File: src/rtl/ifetch_buffer.sv
// Fetch stage: issues the PC over a req/gnt + rvalid handshake and queues returned
// instructions for decode. Define IFETCH_PERF_EN to add fetch/stall/flush counters.
module ifetch_buffer #(
    parameter int ADDR_W = 32,
    parameter int DATA_W = 32,
    parameter int DEPTH  = 4
) (
    input  logic              clk_i,
    input  logic              rst_i,
    input  logic [ADDR_W-1:0] pc_i,
    input  logic              flush_i,
    output logic              stall_o,
    output logic              imem_req_o,
    output logic [ADDR_W-1:0] imem_addr_o,
    input  logic              imem_gnt_i,
    input  logic              imem_rvalid_i,
    input  logic [DATA_W-1:0] imem_rdata_i,
    output logic              instr_valid_o,
    output logic [DATA_W-1:0] instr_o,
    output logic [ADDR_W-1:0] instr_pc_o,
    input  logic              instr_ready_i
`ifdef IFETCH_PERF_EN
    ,
    output logic [31:0]       perf_fetch_o,
    output logic [31:0]       perf_stall_o,
    output logic [31:0]       perf_flush_o
`endif
);

    localparam int PTR_W = $clog2(DEPTH);
    localparam int CNT_W = PTR_W + 1;
    localparam logic [CNT_W:0] L_DEPTH = DEPTH[CNT_W:0];

    typedef enum logic [0:0] {ST_RUN = 1'b0, ST_DRAIN = 1'b1} state_t;

    state_t              r_state;
    logic [CNT_W-1:0]    r_out_cnt;
    logic [CNT_W-1:0]    r_buf_cnt;
    logic [CNT_W-1:0]    r_drop_cnt;
    logic [PTR_W-1:0]    r_pcq_wr;
    logic [PTR_W-1:0]    r_pcq_rd;
    logic [PTR_W-1:0]    r_buf_wr;
    logic [PTR_W-1:0]    r_buf_rd;
    logic [ADDR_W-1:0]   r_pcq     [DEPTH];
    logic [DATA_W-1:0]   r_buf_ins [DEPTH];
    logic [ADDR_W-1:0]   r_buf_pc  [DEPTH];

    logic                w_credit;
    logic                w_req;
    logic                w_grant;
    logic                w_rsp;
    logic                w_rsp_keep;
    logic                w_pop;
    logic [CNT_W-1:0]    w_drop_next;

    // Credit counts only registered occupancy, so a same-cycle pop never frees a slot early.
    assign w_credit    = (({1'b0, r_out_cnt} + {1'b0, r_buf_cnt}) < L_DEPTH);
    assign w_req       = !rst_i && (r_state == ST_RUN) && w_credit && !flush_i;
    assign w_grant     = w_req && imem_gnt_i;
    assign w_rsp       = imem_rvalid_i && (r_out_cnt != CNT_W'(0));
    assign w_rsp_keep  = w_rsp && (r_state == ST_RUN) && !flush_i;
    assign w_pop       = instr_valid_o && instr_ready_i;
    assign w_drop_next = r_out_cnt - CNT_W'(w_rsp);

    assign imem_req_o    = w_req;
    assign imem_addr_o   = pc_i;
    assign stall_o       = rst_i || (!flush_i && !w_grant);
    assign instr_valid_o = (r_buf_cnt != CNT_W'(0));
    assign instr_o       = instr_valid_o ? r_buf_ins[r_buf_rd] : {DATA_W{1'b0}};
    assign instr_pc_o    = instr_valid_o ? r_buf_pc[r_buf_rd]  : {ADDR_W{1'b0}};

    // Control FSM, counters and pointers.
    always_ff @(posedge clk_i or posedge rst_i) begin
        if (rst_i) begin
            r_state    <= ST_RUN;
            r_out_cnt  <= CNT_W'(0);
            r_buf_cnt  <= CNT_W'(0);
            r_drop_cnt <= CNT_W'(0);
            r_pcq_wr   <= PTR_W'(0);
            r_pcq_rd   <= PTR_W'(0);
            r_buf_wr   <= PTR_W'(0);
            r_buf_rd   <= PTR_W'(0);
        end else if (flush_i) begin
            r_buf_cnt  <= CNT_W'(0);
            r_buf_wr   <= PTR_W'(0);
            r_buf_rd   <= PTR_W'(0);
            r_pcq_wr   <= PTR_W'(0);
            r_pcq_rd   <= PTR_W'(0);
            r_drop_cnt <= w_drop_next;
            r_out_cnt  <= w_drop_next;
            r_state    <= (w_drop_next != CNT_W'(0)) ? ST_DRAIN : ST_RUN;
        end else begin
            case (r_state)
                ST_RUN: begin
                    r_out_cnt <= r_out_cnt + CNT_W'(w_grant) - CNT_W'(w_rsp_keep);
                    r_pcq_wr  <= r_pcq_wr + PTR_W'(w_grant);
                    r_pcq_rd  <= r_pcq_rd + PTR_W'(w_rsp_keep);
                    r_buf_cnt <= r_buf_cnt + CNT_W'(w_rsp_keep) - CNT_W'(w_pop);
                    r_buf_wr  <= r_buf_wr + PTR_W'(w_rsp_keep);
                    r_buf_rd  <= r_buf_rd + PTR_W'(w_pop);
                end
                ST_DRAIN: begin
                    if (w_rsp) begin
                        r_drop_cnt <= r_drop_cnt - CNT_W'(1);
                        r_out_cnt  <= r_out_cnt - CNT_W'(1);
                        r_state    <= (r_drop_cnt == CNT_W'(1)) ? ST_RUN : ST_DRAIN;
                    end else begin
                        r_state    <= ST_DRAIN;
                    end
                end
                default: begin
                    r_state <= ST_RUN;
                end
            endcase
        end
    end

    // Payload storage; contents are only observed through valid occupancy.
    always_ff @(posedge clk_i) begin
        if (w_grant) begin
            r_pcq[r_pcq_wr] <= pc_i;
        end
        if (w_rsp_keep) begin
            r_buf_ins[r_buf_wr] <= imem_rdata_i;
            r_buf_pc[r_buf_wr]  <= r_pcq[r_pcq_rd];
        end
    end

`ifdef IFETCH_PERF_EN
    logic [31:0] r_perf_fetch;
    logic [31:0] r_perf_stall;
    logic [31:0] r_perf_flush;

    // Free-running event counters, wrapping at 2^32.
    always_ff @(posedge clk_i or posedge rst_i) begin
        if (rst_i) begin
            r_perf_fetch <= 32'd0;
            r_perf_stall <= 32'd0;
            r_perf_flush <= 32'd0;
        end else begin
            r_perf_fetch <= r_perf_fetch + 32'(w_pop);
            r_perf_stall <= r_perf_stall + 32'(stall_o);
            r_perf_flush <= r_perf_flush + 32'(flush_i);
        end
    end

    assign perf_fetch_o = r_perf_fetch;
    assign perf_stall_o = r_perf_stall;
    assign perf_flush_o = r_perf_flush;
`endif

endmodule

File: config.mk
export PLATFORM = asap7
export DESIGN_NAME = ifetch_buffer
export DESIGN_NICKNAME = d
export VERILOG_FILES = /design/src/rtl/ifetch_buffer.sv
export SDC_FILE = /design/constraint.sdc
export NUM_CORES = 1
export LEC_CHECK = 0
export ABC_AREA = 1
export BUFFER_PORTS_ARGS = -buffer_cell BUFx2_ASAP7_75t_R
export CAP_MARGIN = 20
export CORE_AREA = 1.2 1.2 21.5 21.7
export CORNER = BC
export CTS_BUF_LIST = BUFx16f_ASAP7_75t_R
export CTS_CLUSTER_DIAMETER = 40
export DETAILED_ROUTE_END_ITERATION = 12
export DIE_AREA = 0 0 22.7 22.9
export PLACE_DENSITY = 0.95
export SYNTH_ARGS = -nofsm -noshare
export SYNTH_HDL_FRONTEND = slang
export SYNTH_SLANG_ARGS = --single-unit
File: constraint.sdc
# times in ps, capacitances in fF
create_clock -name clk_i -period 560 [get_ports clk_i]
set_input_delay 56 -clock clk_i [delete_from_list [all_inputs] [get_ports clk_i]]
set_output_delay 56 -clock clk_i [all_outputs]
set_load 0.5 [all_outputs]
==> metrics.md, run 1 <==
| Metric | Value |
|---|---|
| Synth top area cells | DFFHQNx1, AO21x1, NOR2x1, NAND2x1, OA21x2 |
| WL M4 | 544 um |
| Initial core utilization | 64.1% |
| Async SR Flop Fraction | 4.48% |
| Most used cell, CP | AO21x1 |
| Via count | 17400 |
| Yosys reg bits | about 400 |
| Slew margin rel. | roughly 13% |
| Post-CTS resize count | 0 |
| Yosys top cell area share | 42.6% |
| Top Metal Used | M5 |
| Remaining Overflow, GRT | 0 |
| Count leader, synth | AO21x1 |
| First-pass GRT wire length | 7.81 mm |
| Fmax | 2.63 GHz |
| Setup bufs post-CTS | 0 |
| Max clock buf depth | 3 |
| Most used DFF post-synth | DFFHQNx1 |
| Critical path type | flip-flop to output pin |
| Port buffer count | ~170 |
| Hold Path Depth | 2 |
| Critical-path top delay cell | DFFASRHQNx1 |
| RSZ-0062 raised after global routing | no |
| Status | finished clean |
| Routed wl M3 | 2.40 mm |
| CTS HTree Levels | 1 |
| Die area | 520 um^2 |
| Root Buffer | BUFx16f |
| Die Ht | about 23 um |
| Synth warn | 1 |
| Max FO, Critical Path | 79 |
| Pre-antenna DRT Iters | 4 |
| Commonest cells post-synth | AO21x1, DFFHQNx1, NOR2x1 |
| Final hold violation count | 0 |
| Final Max Tran Viols | 0 |
| Number of buffers created by CTS | 21 |
| Row cnt | between 70 and 80 |
| # Max-Cap Violations | 0 |
| Final wirelength | approximately 4.9 mm |
| Post-synthesis sequential area ratio | 45.2% |
| Min cycle time layout | 381 ps |
| Share of layout cells above drive strength 1 | 19.8% |
| Final RePlAce weighted congestion | roughly 0.57 |
| Sink Count | 402 |
| Number of vias per cell | 8.01 |
| Final WS setup | between 150 and 200 ps |
| CP Cell Sequence | INVx3, BUFx6f, AO21x1, AO21x1, AOI21x1, BUFx2 |
| Placed insts | between 2000 and 2500 |
| Largest net degree at the start of global routing | between 100 and 150 |
| CTS tree | done |
| CP Capture Type | output pin |
| Crit path DAT | about 320 ps |
| Ant diodes | 0 |
| PwrDens | roughly 15000 mW/mm^2 |
| Largest area contributor in the netlist | DFFHQNx1 |
| Pre-CTS setup slack | 201 ps |
| Filler Cell Count | around 2000 |
| Critical Path RT | 504 ps |
| Worst hold path type | primary input to flip-flop |
| Tot Pwr | 4.16 mW |
| Endpoints failing setup | 0 |
| Slew @ Worst Pin | 280 ps |
| Nets@finish | 2079 |
| Setup_tns | 0 ps |
| CP startpoint kind | flip-flop |
| Post-Layout Cell Count | 2172 |
| Antenna Violating Nets Remaining | 0 |
| Leakage Power | 167 nW |
| Wire length on M2 | 1.86 mm |
| Slowest stage delay, CP | 51 ps |
| Peak supply drop | 7670 uV |
| Vias in the first global route | 15800 |
| Io pins | between 150 and 200 |
| Total track usage | between 10 and 15% |
| Clk slew on worst S/H paths | 16 ps |
| Drt wl/cell | roughly 2.3 um |
| Area Growth Syn to Fin | 3.90% |
| Die W | 22.7 um |
| Worst-Skew Late Latency | 60 ps |
| HPWL Detailed | 3.06 mm |
| Final Skew | 6.74 ps |
| Count of unique library cells instantiated by Yosys | 36 |
| Worst r2r path cells | 8 |
| DRC Markers | 0 |
| Synth Area per Inst | 0.133 um^2 |
| Syn Inst Count | a little under 2000 |
| Detailed Route Iter0 Violations | 402 |
| Synth Cell Area | roughly 260 um^2 |
| Core box area | 410 um^2 |
| Hold buffer count at CTS | 0 |
| Fin crit share | 68.0% |
flip-flops by register name (all words and copies together), names as in the netlist:
name,flops
r_buf_ins,128
r_buf_rd,2
r_buf_pc,128
r_pcq_rd,2
r_pcq_wr,2
r_buf_cnt,3
r_drop_cnt,3
r_buf_wr,2
r_out_cnt,3
r_state,1
r_pcq,128
path summary, 6_finish.rpt:
check                                        start                    endpoint  slack [ps]
setup / recovery           r_buf_rd[0]$_DFFE_PP0P_                  instr_o[6]         179
hold / removal                    imem_rdata_i[12]  r_buf_ins[3][12]$_DFFE_PP_          12
setup reg to reg                 r_state$_DFF_PP0_       r_pcq[3][3]$_DFFE_PP_         217
hold reg to reg             r_pcq[3][25]$_DFFE_PP_      r_pcq[3][25]$_DFFE_PP_          45
max in group asynchronous                    rst_i    r_buf_cnt[0]$_DFFE_PP0P_         507
min in group asynchronous                    rst_i     r_pcq_rd[0]$_DFFE_PP0P_          30
critical path, delay by kind of cell, from the launching register on:
family                 cells  cell delay [ps]
buffers and inverters      3               86
AO/OA/AOI/OAI              3               66
flip-flops                 1               51
metal layers:
metal,GRT usage (%),up-vias
M1,-,6664
M2,27.3,9467
M3,22.6,1158
M4,1.95,109
M5,1.63,0
M6,0,0
M7,0,-
final cells by class:
class,count,area (um^2),area share (%)
multi-input cells,1351,125,45.7
flip-flops and latches,402,119,43.5
repair buffers,186,14.4,5.28
clock buffers,22,7.06,2.59
well taps,150,4.37,1.60
clock inverters,16,1.43,0.524
inverters,27,1.31,0.481
tie cells,18,0.787,0.288
where the power goes:
| part | switching, mW | total (mW) | internal, mW |
|---|---|---|---|
| logic | 0.722 | 1.52 | 0.800 |
| clock network | 0.388 | 0.762 | 0.373 |
| registers | 0.236 | 1.88 | 1.64 |
| total | 1.35 | 4.16 | 2.81 |
metrics by stage:
| stage | hold slack (ps) | cell area, um^2 | utilization [%] |
|---|---|---|---|
| final | 11.9 | 273 | 66.6 |
| after global routing | 10.6 | 273 | 66.6 |
| after global placement | 44.1 | 264 | 64.5 |
| after CTS | 8.37 | 273 | 66.6 |
| after floorplan | 43.1 | 263 | - |
| after detailed placement | 44.0 | 264 | 64.5 |
cells by family after synthesis:
logic type | after synthesis | synth area share, %
other | 1 | 0.0167
flip-flops | 402 | 45.2
buffers and inverters | 218 | 7.37
XOR/XNOR | 5 | 0.305
AO/OA/AOI/OAI | 870 | 30.7
AND/OR/NAND/NOR | 474 | 16.2
adder cells (fa/ha/maj) | 2 | 0.155
placed cells by master, fill, tap and decap left out, drive strengths merged, types with 2 or more instances in the layout:
cell,count
OR3,2
OA211,3
NAND2,173
XOR2,4
NOR3,2
AND2,5
TIEHI,18
AND3,10
NAND3,2
OA21,135
DFFHQN,384
AO21,656
AO32,2
INV,42
AOI21,67
FA,2
AO22,2
BUF,208
OAI21,3
DFFASRHQN,18
OR4,3
NOR2,275
(Power assumes the default switching activity.)
==> run 2, diff against run 1 <==
- ABC_AREA: 1 -> 0
- CORE_AREA: 1.2 1.2 21.5 21.7 -> 1.2 1.2 22.7 22.9
- DIE_AREA: 0 0 22.7 22.9 -> 0 0 23.9 24.1
- PLACE_DENSITY: 0.95 -> 0.92
- clock period: 560 -> 390 ps (I/O delays scaled with it)
==> metrics.md, run 2 <==
| Metric | Value |
|---|---|
| Final core occ | 63.6% (-2.9 points) |
| Critical-path top delay cell | DFFASRHQNx1 |
| Row cnt | 79 (+5.3%) |
| CTS HTree Levels | 1 (unchanged) |
| Worst Setup SP | r_buf_rd[0]$_DFFE_PP0P_ |
| Ant diodes | 0 (unchanged) |
| Regs by FF count | r_buf_ins (128), r_buf_pc (128), r_pcq (128) |
| Wire length on M2 | 1.88 mm (+0.75%) |
| Critical path type | flip-flop to output pin |
| Crit path DAT | 301 ps (-23 ps) |
| Sw Ratio | 31.4% (-0.94 points) |
| CP Cell Sequence | BUFx6f, NAND2x1, OA211x2, OA21x2, BUFx2 |
| Number of vias per cell | 7.54 (-5.9%) |
| Post-synthesis sequential area ratio | 43.4% (-1.8 points) |
| Largest area contributor in the netlist | DFFHQNx1 |
| Commonest cells post-synth | DFFHQNx1, NAND2x1, OA21x2 |
| Initial core utilization | 59.9% (-4.2 points) |
| Worst reg-to-reg setup slack | 79 ps (-139 ps) |
| Slew margin rel. | 34.4% (+22 points) |
| Clk slew on worst S/H paths | 21 ps (+5 ps) |
| Count of unique library cells instantiated by Yosys | 35 (-2.8%) |
| HPWL Detailed | 3.20 mm (+4.8%) |
| Nets@finish | 2304 (+11%) |
| Post-CTS resize count | 0 (unchanged) |
| Fmax | 2.94 GHz |
| Crit path buffers/inverters | 2 (-1) |
| Largest net degree at the start of global routing | 99 (-23%) |
| Worst hold slack | 1.21 ps (-10.7 ps) |
| Slew @ Worst Pin | 210 ps (-69.7 ps) |
| CTS tree | done |
| First-pass GRT wire length | 8.21 mm (+5.1%) |
| Syn Inst Count | 2116 (+7.3%) |
| Endpoints failing setup | 0 (unchanged) |
| WL M4 | 575 um (+5.7%) |
| Worst Setup EP | instr_o[24] |
| Async SR Flop Fraction | 4.48% (unchanged) |
| Post-placement cell area | 278 um^2 (+5.1%) |
| Setup bufs post-CTS | 0 (unchanged) |
| Pre-antenna DRT Iters | 4 (unchanged) |
| Most frequent cells in the layout | DFFHQNx1, NAND2x1, BUFx2, OA21x2, AO21x1 |
| Clock share of power | 17.9% (-0.4 points) |
| Commonest non-fill, non-tap cell in the layout | DFFHQNx1 |
| # Max-Cap Violations | 0 (unchanged) |
| Antenna Violating Nets Remaining | 0 (unchanged) |
| Fin crit share | between 80% and 90% |
| Setup_tns | 0 ps (unchanged) |
| Vias in the first global route | 17000 (+7.3%) |
| Final Skew | 7.59 ps (+0.853 ps) |
| RSZ-0062 raised after global routing | no |
| Detailed Route Iter0 Violations | 399 (-0.75%) |
| Worst-Skew Late Latency | 60 ps (about the same) |
| Max clock buf depth | 3 (unchanged) |
| Count leader, synth | DFFHQNx1 |
| Drt wl/cell | 2.13 um (-5.7%) |
| Yosys top cell area share | 40.9% (-1.7 points) |
| Status | finished clean |
| CP Capture Type | output pin |
| Die Ht | 24.1 um (+5.2%) |
| Remaining Overflow, GRT | 0 (unchanged) |
| Most used DFF post-synth | DFFHQNx1 |
| Min cycle time layout | 340 ps |
| Worst r2r path cells | 11 (+3) |
| Core box area | 457 um^2 (+12%) |
| Reg-to-reg startpoint | r_out_cnt[1]$_DFFE_PP0P_ |
| PwrDens | 21000 mW/mm^2 (+38%) |
| Die area | 576 um^2 (+11%) |
| Synth Cell Area | 274 um^2 (+4.2%) |
| Logic gate share of total power | 39.4% (+2.8 points) |
| Via count | 18100 (+4.1%) |
| Design Area, Final | 291 um^2 (+6.6%) |
| Filler Cell Count | 2140 (+8.8%) |
| Routed wl M3 | 2.56 mm (+6.4%) |
| Yosys reg bits | 402 (unchanged) |
| Sequential Power Share | 42.7% (-2.4 points) |
| Area Growth Syn to Fin | 6.28% |
| Synth Area per Inst | 0.129 um^2 (-2.8%) |
| Total track usage | 10.4% (-0.57 points) |
| Critical Path RT | 351 ps (-153 ps) |
| Max FO, Critical Path | 64 (-19%) |
| R2r endpoint | r_out_cnt[2]$_DFFE_PP0P_ |
| Final RePlAce weighted congestion | 0.542 (-4.2%) |
| Final Max Tran Viols | 0 (unchanged) |
| Port buffer count | 168 (unchanged) |
| CP Depth | 5 (-1) |
| Pint | 4.20 mW (+49%) |
| Die W | 23.9 um (+5.3%) |
| DRC Markers | 0 (unchanged) |
| Synth top area cells | DFFHQNx1, OA21x2, NAND2x1, AO21x1, OA211x2 |
| Synth warn | 1 (unchanged) |
| Root Buffer | BUFx16f |
| Io pins | 169 (unchanged) |
| Tot Pwr | 6.12 mW (+47%) |
| Share of layout cells above drive strength 1 | 41.9% (+22 points) |
| Peak supply drop | 12400 uV (+61%) |
| CP startpoint kind | flip-flop |
| Final hold violation count | 0 (unchanged) |
| Slowest stage delay, CP | 92 ps (+41 ps) |
| Leakage Power | 197 nW (+18%) |
| Top Family by Delay on Critical Path | flip-flops |
| Sw Pwr | 1.92 mW (+43%) |
| Final wirelength | 5.13 mm (+4.3%) |
| Number of buffers created by CTS | 21 (unchanged) |
| Sink Count | 402 (unchanged) |
| Worst hold path type | primary input to asynchronous set/reset pin |
## run 2: routing by layer
metal | GRT usage, % | share of wire [%] | vias up
M6 | 0 | 0 | 0
M4 | 1.92 | 11 | 105
M1 | - | - | 7103
M7 | 0 | 0 | -
M3 | 22.2 | 50 | 1102
M5 | 1.64 | 2.2 | 0
M2 | 24.8 | 37 | 9797
## run 2: layout make-up
cell class                      count  area [um^2]  share of cell area (%)
Clock buffer                       23         7.38                    2.54
Clock inverter                     13         1.08                   0.371
Inverter                          176         7.71                    2.65
Multi-Input combinational cell   1344          130                    44.6
Sequential cell                   402          119                    40.8
Tap cell                          158         4.61                    1.58
Tie cell                           18        0.787                   0.271
Timing Repair Buffer              269         20.9                    7.18
## run 2: worst min path at each step
stage,startpoint,end,slack (ps),depth (start not counted)
after CTS,rst_i,r_state$_DFF_PP0_,0.5,3
after global placement,r_pcq[1][20]$_DFFE_PP_,r_pcq[1][20]$_DFFE_PP_,44,2
final,rst_i,r_pcq_rd[0]$_DFFE_PP0P_,1,3
after global routing,rst_i,r_pcq_rd[0]$_DFFE_PP0P_,4,3
after floorplan,pc_i[23],r_pcq[0][23]$_DFFE_PP_,43,1
after detailed placement,r_pcq[1][22]$_DFFE_PP_,r_pcq[1][22]$_DFFE_PP_,44,2
## run 2: cells by family after synthesis
group                      share of synthesized area (%)
and+or+nand+nor                                     20.6
other                                             0.0160
DFF                                                 43.4
AOI/OAI and AO/OA                                   25.8
adders and majority gates                          0.197
xor gates and xnor gates                           0.703
buffers and inverters                               9.34
## run 2: power groups by stage
stage / registers [mW] / clock network (mW) / logic (mW)
2_1_floorplan: 2.62 / 0 / 2.02
3_3_place_gp: 2.66 / 0 / 2.35
3_5_place_dp: 2.67 / 0 / 2.38
4_1_cts: 2.62 / 1.10 / 2.41
5_1_grt: 2.64 / 1.14 / 2.52
6_report: 2.62 / 1.10 / 2.41
## run 2: worst register-to-register path, stage by stage, from the launching register on
cell	delay (ps)
DFFASRHQNx1	66
OR2x2	26
AND5x2	28
NAND2x1	28
XNOR2x2	29
OR2x2	17
FAx1	18
NAND2x1	11
MAJx2	21
OA211x2	25
AO221x1	22
INVx1	7
## run 2: repair_timing
item                                    in CTS  in global routing
hold buffers                                65                  0
hold endpoints to repair                   194                  0
endpoints found under the setup margin       0                  0
## run 2: metrics by stage
step | std cells | setup WS [ps]
CTS | 2403 | 63.2
finish | 2403 | 49.6
global placement | 2302 | 88.0
floorplan | 2133 | 91.7
detailed placement | 2302 | 83.0
global route | 2403 | 54.1
